`src/rtl/fp_add_seq.sv`:
```
// rtl/fp_add_seq.sv - multi-cycle single-precision adder, truncating, denormals flushed to zero
module fp_add_seq (
    input  logic        clk,
    input  logic        rst,
    input  logic [31:0] a,
    input  logic [31:0] b,
    input  logic        in_valid,
    output logic        in_ready,
    output logic [31:0] result,
    output logic        under_overflow,
    output logic        out_valid,
    input  logic        out_ready
);

    typedef enum logic [2:0] {IDLE, ALIGN, ADD, NORM, DONE} state_t;

    state_t      state;
    logic        sign_a;
    logic        sign_b;
    logic [23:0] man_a;
    logic [23:0] man_b;
    logic [7:0]  diff;
    logic [24:0] sum;
    logic        res_sign;
    logic [7:0]  res_exp;

    logic [7:0]  exp_a_in;
    logic [7:0]  exp_b_in;
    logic [23:0] man_a_in;
    logic [23:0] man_b_in;
    logic        inf_a;
    logic        inf_b;
    logic        swap;

    always_comb begin
        exp_a_in = a[30:23];
        exp_b_in = b[30:23];
        man_a_in = (exp_a_in != 8'd0) ? {1'b1, a[22:0]} : 24'h0;
        man_b_in = (exp_b_in != 8'd0) ? {1'b1, b[22:0]} : 24'h0;
        inf_a    = (exp_a_in == 8'hFF);
        inf_b    = (exp_b_in == 8'hFF);
        swap     = (exp_b_in > exp_a_in);
    end

    always_ff @(posedge clk or posedge rst) begin
        if (rst) begin
            state          <= IDLE;
            sign_a         <= 1'b0;
            sign_b         <= 1'b0;
            man_a          <= 24'h0;
            man_b          <= 24'h0;
            diff           <= 8'h0;
            sum            <= 25'h0;
            res_sign       <= 1'b0;
            res_exp        <= 8'h0;
            result         <= 32'h0;
            under_overflow <= 1'b0;
            out_valid      <= 1'b0;
            in_ready       <= 1'b1;
        end else begin
            case (state)
                IDLE: begin
                    if (in_valid) begin
                        in_ready <= 1'b0;
                        if (inf_a || inf_b) begin
                            state          <= DONE;
                            out_valid      <= 1'b1;
                            under_overflow <= 1'b1;
                            if (inf_a && inf_b && (a[31] != b[31]))
                                result <= 32'h7FC00000;
                            else if (inf_a)
                                result <= {a[31], 8'hFF, 23'h0};
                            else
                                result <= {b[31], 8'hFF, 23'h0};
                        end else begin
                            state <= ALIGN;
                            // Operand A always carries the larger exponent from here on.
                            if (swap) begin
                                sign_a  <= b[31];
                                sign_b  <= a[31];
                                man_a   <= man_b_in;
                                man_b   <= man_a_in;
                                res_exp <= exp_b_in;
                                diff    <= exp_b_in - exp_a_in;
                            end else begin
                                sign_a  <= a[31];
                                sign_b  <= b[31];
                                man_a   <= man_a_in;
                                man_b   <= man_b_in;
                                res_exp <= exp_a_in;
                                diff    <= exp_a_in - exp_b_in;
                            end
                        end
                    end
                end

                ALIGN: begin
                    if (diff >= 8'd24) begin
                        man_b <= 24'h0;
                        diff  <= 8'h0;
                        state <= ADD;
                    end else if (diff == 8'd0) begin
                        state <= ADD;
                    end else begin
                        man_b <= man_b >> 1;
                        diff  <= diff - 8'd1;
                        if (diff == 8'd1)
                            state <= ADD;
                    end
                end

                ADD: begin
                    state <= NORM;
                    if (sign_a == sign_b) begin
                        sum      <= {1'b0, man_a} + {1'b0, man_b};
                        res_sign <= sign_a;
                    end else if (man_a > man_b) begin
                        sum      <= {1'b0, man_a} - {1'b0, man_b};
                        res_sign <= sign_a;
                    end else if (man_b > man_a) begin
                        sum      <= {1'b0, man_b} - {1'b0, man_a};
                        res_sign <= sign_b;
                    end else begin
                        sum      <= 25'h0;
                        res_sign <= 1'b0;
                    end
                end

                NORM: begin
                    if (sum == 25'h0) begin
                        result         <= 32'h0;
                        under_overflow <= 1'b0;
                        out_valid      <= 1'b1;
                        state          <= DONE;
                    end else if (sum[24]) begin
                        if (res_exp == 8'd254) begin
                            result         <= {res_sign, 8'hFF, 23'h0};
                            under_overflow <= 1'b1;
                        end else begin
                            result         <= {res_sign, res_exp + 8'd1, sum[23:1]};
                            under_overflow <= 1'b0;
                        end
                        out_valid <= 1'b1;
                        state     <= DONE;
                    end else if (sum[23]) begin
                        result         <= {res_sign, res_exp, sum[22:0]};
                        under_overflow <= 1'b0;
                        out_valid      <= 1'b1;
                        state          <= DONE;
                    end else if (res_exp <= 8'd1) begin
                        // A further left shift would need exponent 0, which is flushed.
                        result         <= {res_sign, 31'h0};
                        under_overflow <= 1'b1;
                        out_valid      <= 1'b1;
                        state          <= DONE;
                    end else begin
                        sum     <= sum << 1;
                        res_exp <= res_exp - 8'd1;
                    end
                end

                DONE: begin
                    if (out_ready) begin
                        out_valid <= 1'b0;
                        in_ready  <= 1'b1;
                        state     <= IDLE;
                    end
                end

                default: state <= IDLE;
            endcase
        end
    end

endmodule
```
`config.mk`:
```
export PLATFORM = asap7
export DESIGN_NAME = fp_add_seq
export DESIGN_NICKNAME = d
export VERILOG_FILES = /design/src/rtl/fp_add_seq.sv
export SDC_FILE = /design/constraint.sdc
export NUM_CORES = 1
export LEC_CHECK = 0
export ABC_AREA = 0
export BUFFER_PORTS_ARGS = -buffer_cell BUFx2_ASAP7_75t_R
export CORE_ASPECT_RATIO = 0.75
export CORE_UTILIZATION = 45
export CORNER = BC
export DETAILED_ROUTE_END_ITERATION = 6
export PLACE_DENSITY = 0.67
export SYNTH_ARGS = -nofsm -noshare
export SYNTH_HDL_FRONTEND = slang
export SYNTH_SLANG_ARGS = --single-unit
```
`constraint.sdc`:
```
# times in ps, capacitances in fF
create_clock -name clk -period 430 [get_ports clk]
set_input_delay 107.5 -clock clk [delete_from_list [all_inputs] [get_ports clk]]
set_output_delay 107.5 -clock clk [all_outputs]
set_load 2 [all_outputs]
```
==> results of run 1 <==
-- layer usage --
layer  share of wire, %  track usage, %  wire, um  vias up
M1                    -               -         -     5628
M5                  1.5            1.58        67        0
M3                   42            17.3      1880     1153
M7                    0               0         0        -
M6                    0               0         0        0
M4                   13            2.92       594       71
M2                   44            29.9      1980     8600
-- report_power, final --
group / switching (W) / total, W / internal, W
combinational: 0.00173 / 0.00353 / 0.00181
clock: 0.000233 / 0.000654 / 0.000420
sequential: 0.000373 / 0.00110 / 0.000730
total: 0.00233 / 0.00529 / 0.00296
-- cell usage in the layout, fill, tap and decap left out, types with 42 or more instances in the layout --
cell	n
TIEHIx1	130
NOR2x1	47
INVx1	163
AO21x1	103
AO221x1	51
BUFx2	104
DFFASRHQNx1	130
NAND2x1	70
XNOR2x2	48
OR3x1	58
AO22x1	49
OA21x2	75
AND2x2	103
AND3x1	120
OR2x2	42
-- sequential cells by signal (all words and copies together), names as in the netlist --
signal,count
sign_a,1
out_valid,1
in_ready,1
man_a,24
res_sign,1
res_exp,8
man_b,24
result,32
state,3
under_overflow,1
sum,25
diff,8
sign_b,1
-- path summary, 6_finish.rpt --
kind	to	slack, ps	from	cells after the start
max in group asynchronous	man_b[23]	237	rst	3
worst max register to register	sum[14]	64	man_a[2]	9
min in group asynchronous	result[24]	60	rst	2
worst max-delay path	sum[14]	64	man_a[2]	9
worst min register to register	diff[5]	38	diff[5]	1
worst min-delay path	diff[5]	38	diff[5]	1
-- cell type report --
cell class                      count  share of cell area [%]
Clock inverter                     10                   0.440
Sequential cell                   130                    24.0
Timing Repair Buffer              125                    4.80
Tie cell                          130                    2.77
Inverter                          166                    3.58
Multi-Input combinational cell   1096                    59.6
Tap cell                          130                    1.84
Clock buffer                       22                    2.96
-- stage by stage --
| stage | power (W) | hold slack [ps] | cells |
|---|---|---|---|
| detailed placement | 0.00461 | 38.1 | 1777 |
| global placement | 0.00457 | 38.0 | 1776 |
| CTS | 0.00526 | 38.3 | 1809 |
| finish | 0.00529 | 38.4 | 1809 |
| floorplan | 0.00428 | 36.6 | 1664 |
| global route | 0.00546 | 39.7 | 1809 |
-- cells in the mapped netlist, drive strengths merged, types with 24 or more instances --
cell type | instances | area [um2]
INV | 166 | 7.33
BUF | 142 | 10.9
DFFASRHQN | 130 | 49.3
AND3 | 121 | 10.7
AND2 | 107 | 9.59
AO21 | 103 | 9.01
OA21 | 75 | 7.65
NAND2 | 70 | 6.12
OR3 | 58 | 5.07
AO221 | 51 | 7.44
AO22 | 49 | 6.43
XNOR2 | 48 | 7.70
NOR2 | 47 | 4.11
OR2 | 42 | 3.67
MAJ | 41 | 5.38
OAI22 | 39 | 5.69
AOI21 | 37 | 4.32
OA211 | 32 | 3.73
OA222 | 24 | 4.20
-- kinds of logic after synthesis --
group / count (synthesis) / synth area share, %
flip-flops: 130 / 25.9
AND/OR/NAND/NOR: 485 / 23.0
XOR/XNOR: 67 / 5.65
buffers and inverters: 308 / 9.59
AO/OA/AOI/OAI: 500 / 32.7
other: 1 / 0.0230
adder cells (fa/ha/maj): 44 / 3.15
==> summary.md, run 1 <==
| Metric | Value |
|---|---|
| Leakage power | `120 nW` |
| Starting Density | `45.7%` |
| Tcrit/Tclk final | `between 80% and 90%` |
| Number of setup buffers added after CTS | `0` |
| Power Density | `25,700 nW/um2` |
| Final Net Count | `1,737` |
| Final TNS setup | `0 ps` |
| Post-Route WL | `between 4000 and 5000 um` |
| Pin count of the biggest net entering global routing | `72` |
| First-pass GRT wire length | `6910 um` |
| First-pass DRT Iterations | `4` |
| Pre-CTS setup slack | `59.8 ps` |
| Master of the slowest instance on the critical path | `DFFASRHQNx1` |
| CTS Buffer Depth | `2` |
| Number of global-route vias before repair | `12,800` |
| Drt drc | `0` |
| Via count | `15,500` |
| Final worst setup slack | `64.0 ps` |
| #FFs+latches synth | `130` |
| CP endpoint kind | `register` |
| Slew margin rel. | `between 10 and 15%` |
| Ys Warns | `1` |
| Worst min path class | `reg -> reg` |
| Final Hold Fails | `0` |
| CTS tree | `done` |
| Buf/Inv on CP | `1` |
| Total GRT Usage | `10.5%` |
| Post-Layout Inst Area | `206 um2` |
| Die extent in y | `19.8 um` |
| Max-Cap Viols | `0` |
| Gates resized, CTS repair | `0` |
| Crit-path cells | `INVx1, NAND2x1, OA221x2, AO32x1, AOI21x1, OA211x2, OA211x2, OR5x1, AO31x2` |
| Yosys cell types | `45` |
| Boundary Pins | `103` |
| Post-layout min period | `366 ps` |
| Syn Area/Cell | `0.124 um2` |
| FP Rows | `65` |
| Area after DPL | `199 um2` |
| Vias/cell | `8.54` |
| Fmax | `2730 MHz` |
| RSZ-0062 raised after global routing | `false` |
| Peak supply drop | `8.17 mV` |
| Gpl congestion | `0.587` |
| Crit path launch type | `register` |
| Area Growth Syn to Fin | `8.11%` |
| Total grt overflow | `0` |
| Worst-path clk slew | `10 ps` |
| Area of the multi-input gates | `roughly 120 um2` |
| Wirelength per Cell | `2.50 um` |
| 1st-iter DRT viols | `430` |
| CP dominant cell by count | `OA211x2` |
| Post-Syn Instances | `roughly 1,500` |
| # setup viols final | `0` |
| Port Buf Inserts | `approximately 100` |
| Peak fanout along the critical path | `37` |
| Top delay family on crit path | `compound AO/OA/AOI/OAI gates` |
| Clk_skew | `roughly 12 ps` |
| H-tree depth | `4` |
| Hold Buf Count CTS | `0` |
| Status | `completed` |
| Reg area | `49.3 um2` |
| Routed Antenna Nets | `0` |
| Filler cell count | `2,162` |
| Die ar. | `slightly above 500 um2` |
| Worst Max-Slew Pin Slew | `283 ps` |
| Root buffer cell | `BUFx8` |
| Sequential element share of the synthesized area | `25.9%` |
| Skew-Pair Late Insertion Delay | `67 ps` |
| Die span in x | `25.7 um` |
| Worst EP required | `488 ps` |
| Core area | `416 um2` |
| Number of inserted diodes | `0` |
| Post-DP HPWL | `approximately 3500 um` |
| Clock Sinks | `130` |
| Post-Route Utilization | `about half` |
| Async set-or-reset flop fraction in the synthesized netlist | `100%` |
| Top_reg_cell synth | `DFFASRHQNx1` |
| Critical path class | `reg -> reg` |
| Post-synthesis instance area | `190 um2` |
| Layout cell share with drive strength beyond 1 | `33.9%` |
| Slew Limit Fails | `0` |
| CP arrival | `424 ps` |
| Max stage delay on crit path | `between 60 and 70 ps` |
| Num CTS Buffers | `17` |
No activity file was read; power rests on OpenSTA's default activity.
==> run 2: changes to the inputs <==
- CORE_UTILIZATION: 45 -> 54
- PLACE_DENSITY: 0.67 -> 0.77
- SLEW_MARGIN: not set -> 0
- clock period: 430 -> 330 ps (I/O delays scaled with it)
==> summary.md, run 2 (synthesis gave the netlist of run 1 again) <==
| Metric | Value |
|---|---|
| Path depth of the worst reg2reg path | `11` |
| Fmax | `3080 MHz` |
| Slew margin rel. | `43.8%` |
| Number of global-route vias before repair | `13,700` |
| M2 wire length | `1760 um` |
| WL M4 | `693 um` |
| Crit-path cells | `INVx1, AND2x2, FAx1, AO21x1, AO221x1, AO31x2, AO21x1, AO21x1, AO221x1, AND4x1, OA31x2` |
| Port Buf Inserts | `102` |
| Top delay family on crit path | `compound AO/OA/AOI/OAI gates` |
| Max-Cap Viols | `0` |
| Master of the slowest instance on the critical path | `DFFASRHQNx1` |
| Wirelength per Cell | `2.44 um` |
| Starting Density | `55.3%` |
| Total GRT Usage | `12.5%` |
| Vias/cell | `about 8.5` |
| Post-Route Utilization | `about three fifths` |
| Post-DP HPWL | `~3600 um` |
| Gpl congestion | `0.623` |
| Die span in x | `23.7 um` |
| # setup viols final | `0` |
| Critical path class | `reg -> reg` |
| CP dominant cell by count | `AO21x1` |
| Most common library cell in the layout ignoring fill and taps | `INVx1` |
| Worst EP required | `373 ps` |
| Status | `completed` |
| R2R setup slack | `5 ps` |
| Pin count of the biggest net entering global routing | `51` |
| Area after DPL | `205 um2` |
| Final Hold Fails | `0` |
| Final TNS setup | `0 ps` |
| Worst Max-Slew Pin Slew | `180 ps` |
| FF-to-FF Start | `man_b[0]` |
| CP endpoint kind | `register` |
| Hold Crit Depth | `1` |
| Max stage delay on crit path | `56 ps` |
| Clk_skew | `8.90 ps` |
| Via count | `between 15,000 and 20,000` |
| Root buffer cell | `BUFx8` |
| Buf/Inv on CP | `1` |
| Leakage power | `approximately 130 nW` |
| Power Density | `roughly 33,000 nW/um2` |
| Boundary Pins | `103` |
| CTS Buffer Depth | `2` |
| CTS tree | `done` |
| Crit path launch type | `register` |
| Post-layout min period | `325 ps` |
| Gates resized, CTS repair | `0` |
| Drt drc | `0` |
| Post-Layout Inst Area | `213 um2` |
| Routed Antenna Nets | `0` |
| Final Net Count | `approximately 1,800` |
| 1st-iter DRT viols | `663` |
| Most frequent cells in the layout | `163 x INVx1, 130 x DFFASRHQNx1, 130 x TIEHIx1` |
| Peak supply drop | `between 10 and 15 mV` |
| Post-Route WL | `roughly 4600 um` |
| Max FFs per register | `32` |
| Peak fanout along the critical path | `5` |
| Worst-path clk slew | `10 ps` |
| FP Rows | `59` |
| Clock Sinks | `130` |
| Reg-to-Reg End | `sum[22]` |
| Stages on the worst setup path | `11` |
| Area Growth Syn to Fin | `12.0%` |
| Die extent in y | `18.3 um` |
| WHS | `38.7 ps` |
| First-pass DRT Iterations | `4` |
| Largest registers | `result x32, sum x25` |
| Number of inserted diodes | `0` |
| H-tree depth | `4` |
| Core area | `344 um2` |
| First-pass GRT wire length | `7140 um` |
| Hold endpoint | `diff[6]` |
| Tcrit/Tclk final | `slightly below 100%` |
| CP arrival | `between 300 and 400 ps` |
| M3 wire length | `2060 um` |
| Worst min path class | `reg -> reg` |
| Die ar. | `432 um2` |
| Top reg by flops | `result` |
| RSZ-0062 raised after global routing | `false` |
| Layout cell share with drive strength beyond 1 | `36.9%` |
| Filler cell count | `roughly 1,800` |
| Total grt overflow | `0` |
| Num CTS Buffers | `17` |
| Slew Limit Fails | `0` |
| Startpoint of the worst hold path | `diff[6]` |
| Skew-Pair Late Insertion Delay | `between 60 and 70 ps` |
run 2: worst reg2reg max path, stage by stage, from the launching register on:
cell	delay (ps)
DFFASRHQNx1	56
INVx1	17
AND2x2	23
FAx1	24
AO21x1	23
AO221x1	32
AO31x2	24
AO21x1	25
AO21x1	17
AO221x1	20
AND4x1	24
OA31x2	23
run 2: worst max-delay path by stage:
stage / start / endpoint / slack (ps)
3_3_place_gp: b[27] / diff[5] / 5
5_1_grt: man_b[2] / sum[15] / 2
6_report: man_b[0] / sum[22] / 5
4_1_cts: man_b[2] / sum[15] / 2
3_5_place_dp: b[27] / diff[5] / 2
2_1_floorplan: a[28] / diff[7] / 13
run 2: what timing repair did:
item,in CTS,in global routing
hold buffers,0,0
setup buffers,0,5
setup endpoints to repair,0,11
run 2: where the power goes:
part | total (W) | internal, W | switching (W)
Sequential | 0.00128 | 0.000949 | 0.000334
Combinational | 0.00498 | 0.00251 | 0.00247
Clock | 0.000840 | 0.000522 | 0.000318
run 2: through the flow:
| step | total power (W) | setup slack [ps] | std cells |
|---|---|---|---|
| 2_1_floorplan | 0.00557 | 12.5 | 1664 |
| 3_3_place_gp | 0.00613 | 5.48 | 1839 |
| 3_5_place_dp | 0.00619 | 2.24 | 1839 |
| 4_1_cts | 0.00703 | 1.65 | 1871 |
| 5_1_grt | 0.00732 | 1.61 | 1877 |
| 6_report | 0.00710 | 4.90 | 1877 |
run 2: layout make-up:
type | count | area [um2] | share of cell area, %
flip-flops and latches | 130 | 49.3 | 23.2
clock inverters | 13 | 1.40 | 0.658
repair buffers | 204 | 17.3 | 8.12
multi-input cells | 1097 | 123 | 57.6
clock buffers | 19 | 5.72 | 2.68
inverters | 166 | 7.36 | 3.46
well taps | 118 | 3.44 | 1.62
tie cells | 130 | 5.69 | 2.67
run 2: per-layer routing:
| metal | global-route usage, % | part of all wire (%) |
|---|---|---|
| M2 | 34.8 | 38 |
| M3 | 22.7 | 45 |
| M4 | 2.52 | 15 |
| M5 | 1.67 | 1.5 |
| M6 | 0 | 0 |
| M7 | 0 | 0 |
==> run 3: changes to the inputs <==
==> constraint.sdc (replaced) <==
# times in ps, capacitances in fF
create_clock -name clk -period 330 [get_ports clk]
set_input_delay 0 -clock clk [delete_from_list [all_inputs] [get_ports clk]]
set_output_delay 0 -clock clk [all_outputs]
set_load 2 [all_outputs]
==> summary.md, run 3 (synthesis gave the netlist of run 1 again) <==
| Metric | Value |
|---|---|
| Post-Route Utilization | `66.6%` |
| Path depth of the worst reg2reg path | `12` |
| Worst setup path end | `sum[20]` |
| Fmax | `3100 MHz` |
| Post-DP HPWL | `3600 um` |
| Clock Sinks | `130` |
| 1st-iter DRT viols | `650` |
| Worst Max-Slew Pin Slew | `about 220 ps` |
| Port Buf Inserts | `between 100 and 150` |
| Reg-to-Reg End | `sum[20]` |
| Core area | `~340 um2` |
| R2R setup slack | `7 ps` |
| Vias/cell | `8.16` |
| Post-Layout Inst Area | `approximately 230 um2` |
| Switching pwr | `0.00318 W` |
| Gate power share | `70.7%` |
| CP startpoint | `man_a[0]` |
| Critical path class | `reg -> reg` |
| Area after DPL | `203 um2` |
| Slew margin rel. | `31.5%` |
| Number of inserted diodes | `0` |
| Via count | `17,200` |
| Largest registers | `result x32, sum x25` |
| Flop pwr share | `17.4%` |
| Top reg by flops | `result` |
| Pin count of the biggest net entering global routing | `60` |
| Worst-path clk slew | `12 ps` |
| Skew-Pair Late Insertion Delay | `66 ps` |
| Peak supply drop | `10.8 mV` |
| Starting Density | `a little under three fifths` |
| FF-to-FF Start | `man_a[0]` |
| Most frequent cells in the layout | `355 x BUFx2, 163 x INVx1, 130 x DFFASRHQNx1, 130 x TIEHIx1, 120 x AND3x1` |
| Final Net Count | `2,048` |
| Status | `completed` |
| Tcrit/Tclk final | `97.7%` |
| Boundary Pins | `103` |
| Total Power | `0.00736 W` |
| Non-Filler Instances | `2,108` |
| Clk_skew | `11.7 ps` |
| Wirelength per Cell | `2.39 um` |
| Leakage power | `138 nW` |
| Root buffer cell | `BUFx8` |
| Die ar. | `432 um2` |
| # setup viols final | `0` |
| First-pass DRT Iterations | `7` |
| First-pass GRT wire length | `7810 um` |
| Num CTS Buffers | `17` |
| CP arrival | `approximately 380 ps` |
| H-tree depth | `4` |
| Area Growth Syn to Fin | `20.5%` |
| Max-Cap Viols | `0` |
| CTS Buffer Depth | `2` |
| Total grt overflow | `0` |
| Slew Limit Fails | `0` |
| Peak fanout along the critical path | `6` |
| Worst EP required | `384 ps` |
| Die span in x | `approximately 24 um` |
| Gpl congestion | `around 0.63` |
| Post-layout min period | `~320 ps` |
| Power Density | `32,100 nW/um2` |
| Placed Cells incl. Taps | `1,824` |
| Routed Antenna Nets | `0` |
| Die extent in y | `~18 um` |
| Switch share | `43.3%` |
| Max FFs per register | `32` |
| Layout cell share with drive strength beyond 1 | `44.2%` |
| Number of global-route vias before repair | `around 15,000` |
| Post-Route WL | `slightly above 5000 um` |
| Clock share of power | `between 10% and 20%` |
| Final Hold Fails | `0` |
| Most common library cell in the layout ignoring fill and taps | `BUFx2` |
| Internal | `0.00417 W` |
| Total GRT Usage | `between 10% and 20%` |
| Final TNS setup | `0 ps` |
| CP endpoint kind | `register` |
| Worst min path class | `in -> reg` |
| Crit path launch type | `register` |
| RSZ-0062 raised after global routing | `false` |
| CTS tree | `done` |
| FP Rows | `between 50 and 60` |
| Drt drc | `0` |
==> run 3: cell types whose count changed in the layout (fill, tap and decap cells not counted) <==
cell	before	now
CKINVDCx5p33	1	0
BUFx12	1	2
INVx5	6	2
INVx3	4	3
BUFx8	2	5
BUFx2	102	355
OA211x2	33	32
BUFx6f	10	8
BUFx3	91	76
INVx4	4	3
BUFx24	1	0
==> run 3: area by class of cell <==
type	count	area [um2]
sequential	130	49.3
multi-input combinational	1096	123
inverter	166	7.36
tap	118	3.44
tie	130	5.69
clock inverter	6	0.510
timing repair buffer	436	33.5
clock buffer	26	6.69
fill	1658	115
==> run 3: stage by stage <==
step | setup WS (ps) | hold slack [ps]
CTS | 2.22 | 0.233
global placement | 18.8 | 22.2
global route | 1.40 | 1.91
floorplan | 23.0 | 8.73
finish | 7.48 | 0.779
detailed placement | 12.5 | 22.1
==> run 3: worst min path at each step <==
stage,startpoint,to,slack (ps),depth (start not counted)
6_report,a[6],man_a[6],0.8,6
5_1_grt,b[23],res_exp[0],2,5
4_1_cts,b[5],man_a[5],0.2,6
3_5_place_dp,out_ready,state[2],22,3
3_3_place_gp,out_ready,state[2],22,3
2_1_floorplan,out_ready,state[2],9,2
==> run 3: critical path, cell delays in order (launching register included) <==
cell and delay, ps:
DFFASRHQNx1 54, INVx1 18, NAND2x1 8, INVx1 13, FAx1 27, AO21x1 28, AO221x1 29, AO32x1 31
AO21x1 32, AO21x1 21, AO221x1 22, AO21x1 14, AO21x1 15
==> run 3: per-layer routing <==
metal | wire length (um) | vias to the layer above | global-route usage [%]
M1 | - | 6250 | -
M2 | 1740 | 9134 | 34.9
M3 | 2360 | 1693 | 26.2
M4 | 831 | 124 | 4.00
M5 | 102 | 0 | 2.39
M6 | 0 | 0 | 0
M7 | 0 | - | 0
==> run 3: repair_timing <==
item,in CTS,in global routing
setup endpoints to repair,0,1
hold buffers,249,1
endpoints found under the hold margin,136,1
setup buffers,0,2
gates resized for setup,0,0
==> run 3: power groups by stage <==
stage	registers [W]	clock network (W)	logic, W
2_1_floorplan	0.00112	0	0.00446
3_3_place_gp	0.00127	0	0.00485
3_5_place_dp	0.00128	0	0.00489
4_1_cts	0.00127	0.000874	0.00511
5_1_grt	0.00130	0.000899	0.00537
6_report	0.00128	0.000877	0.00520
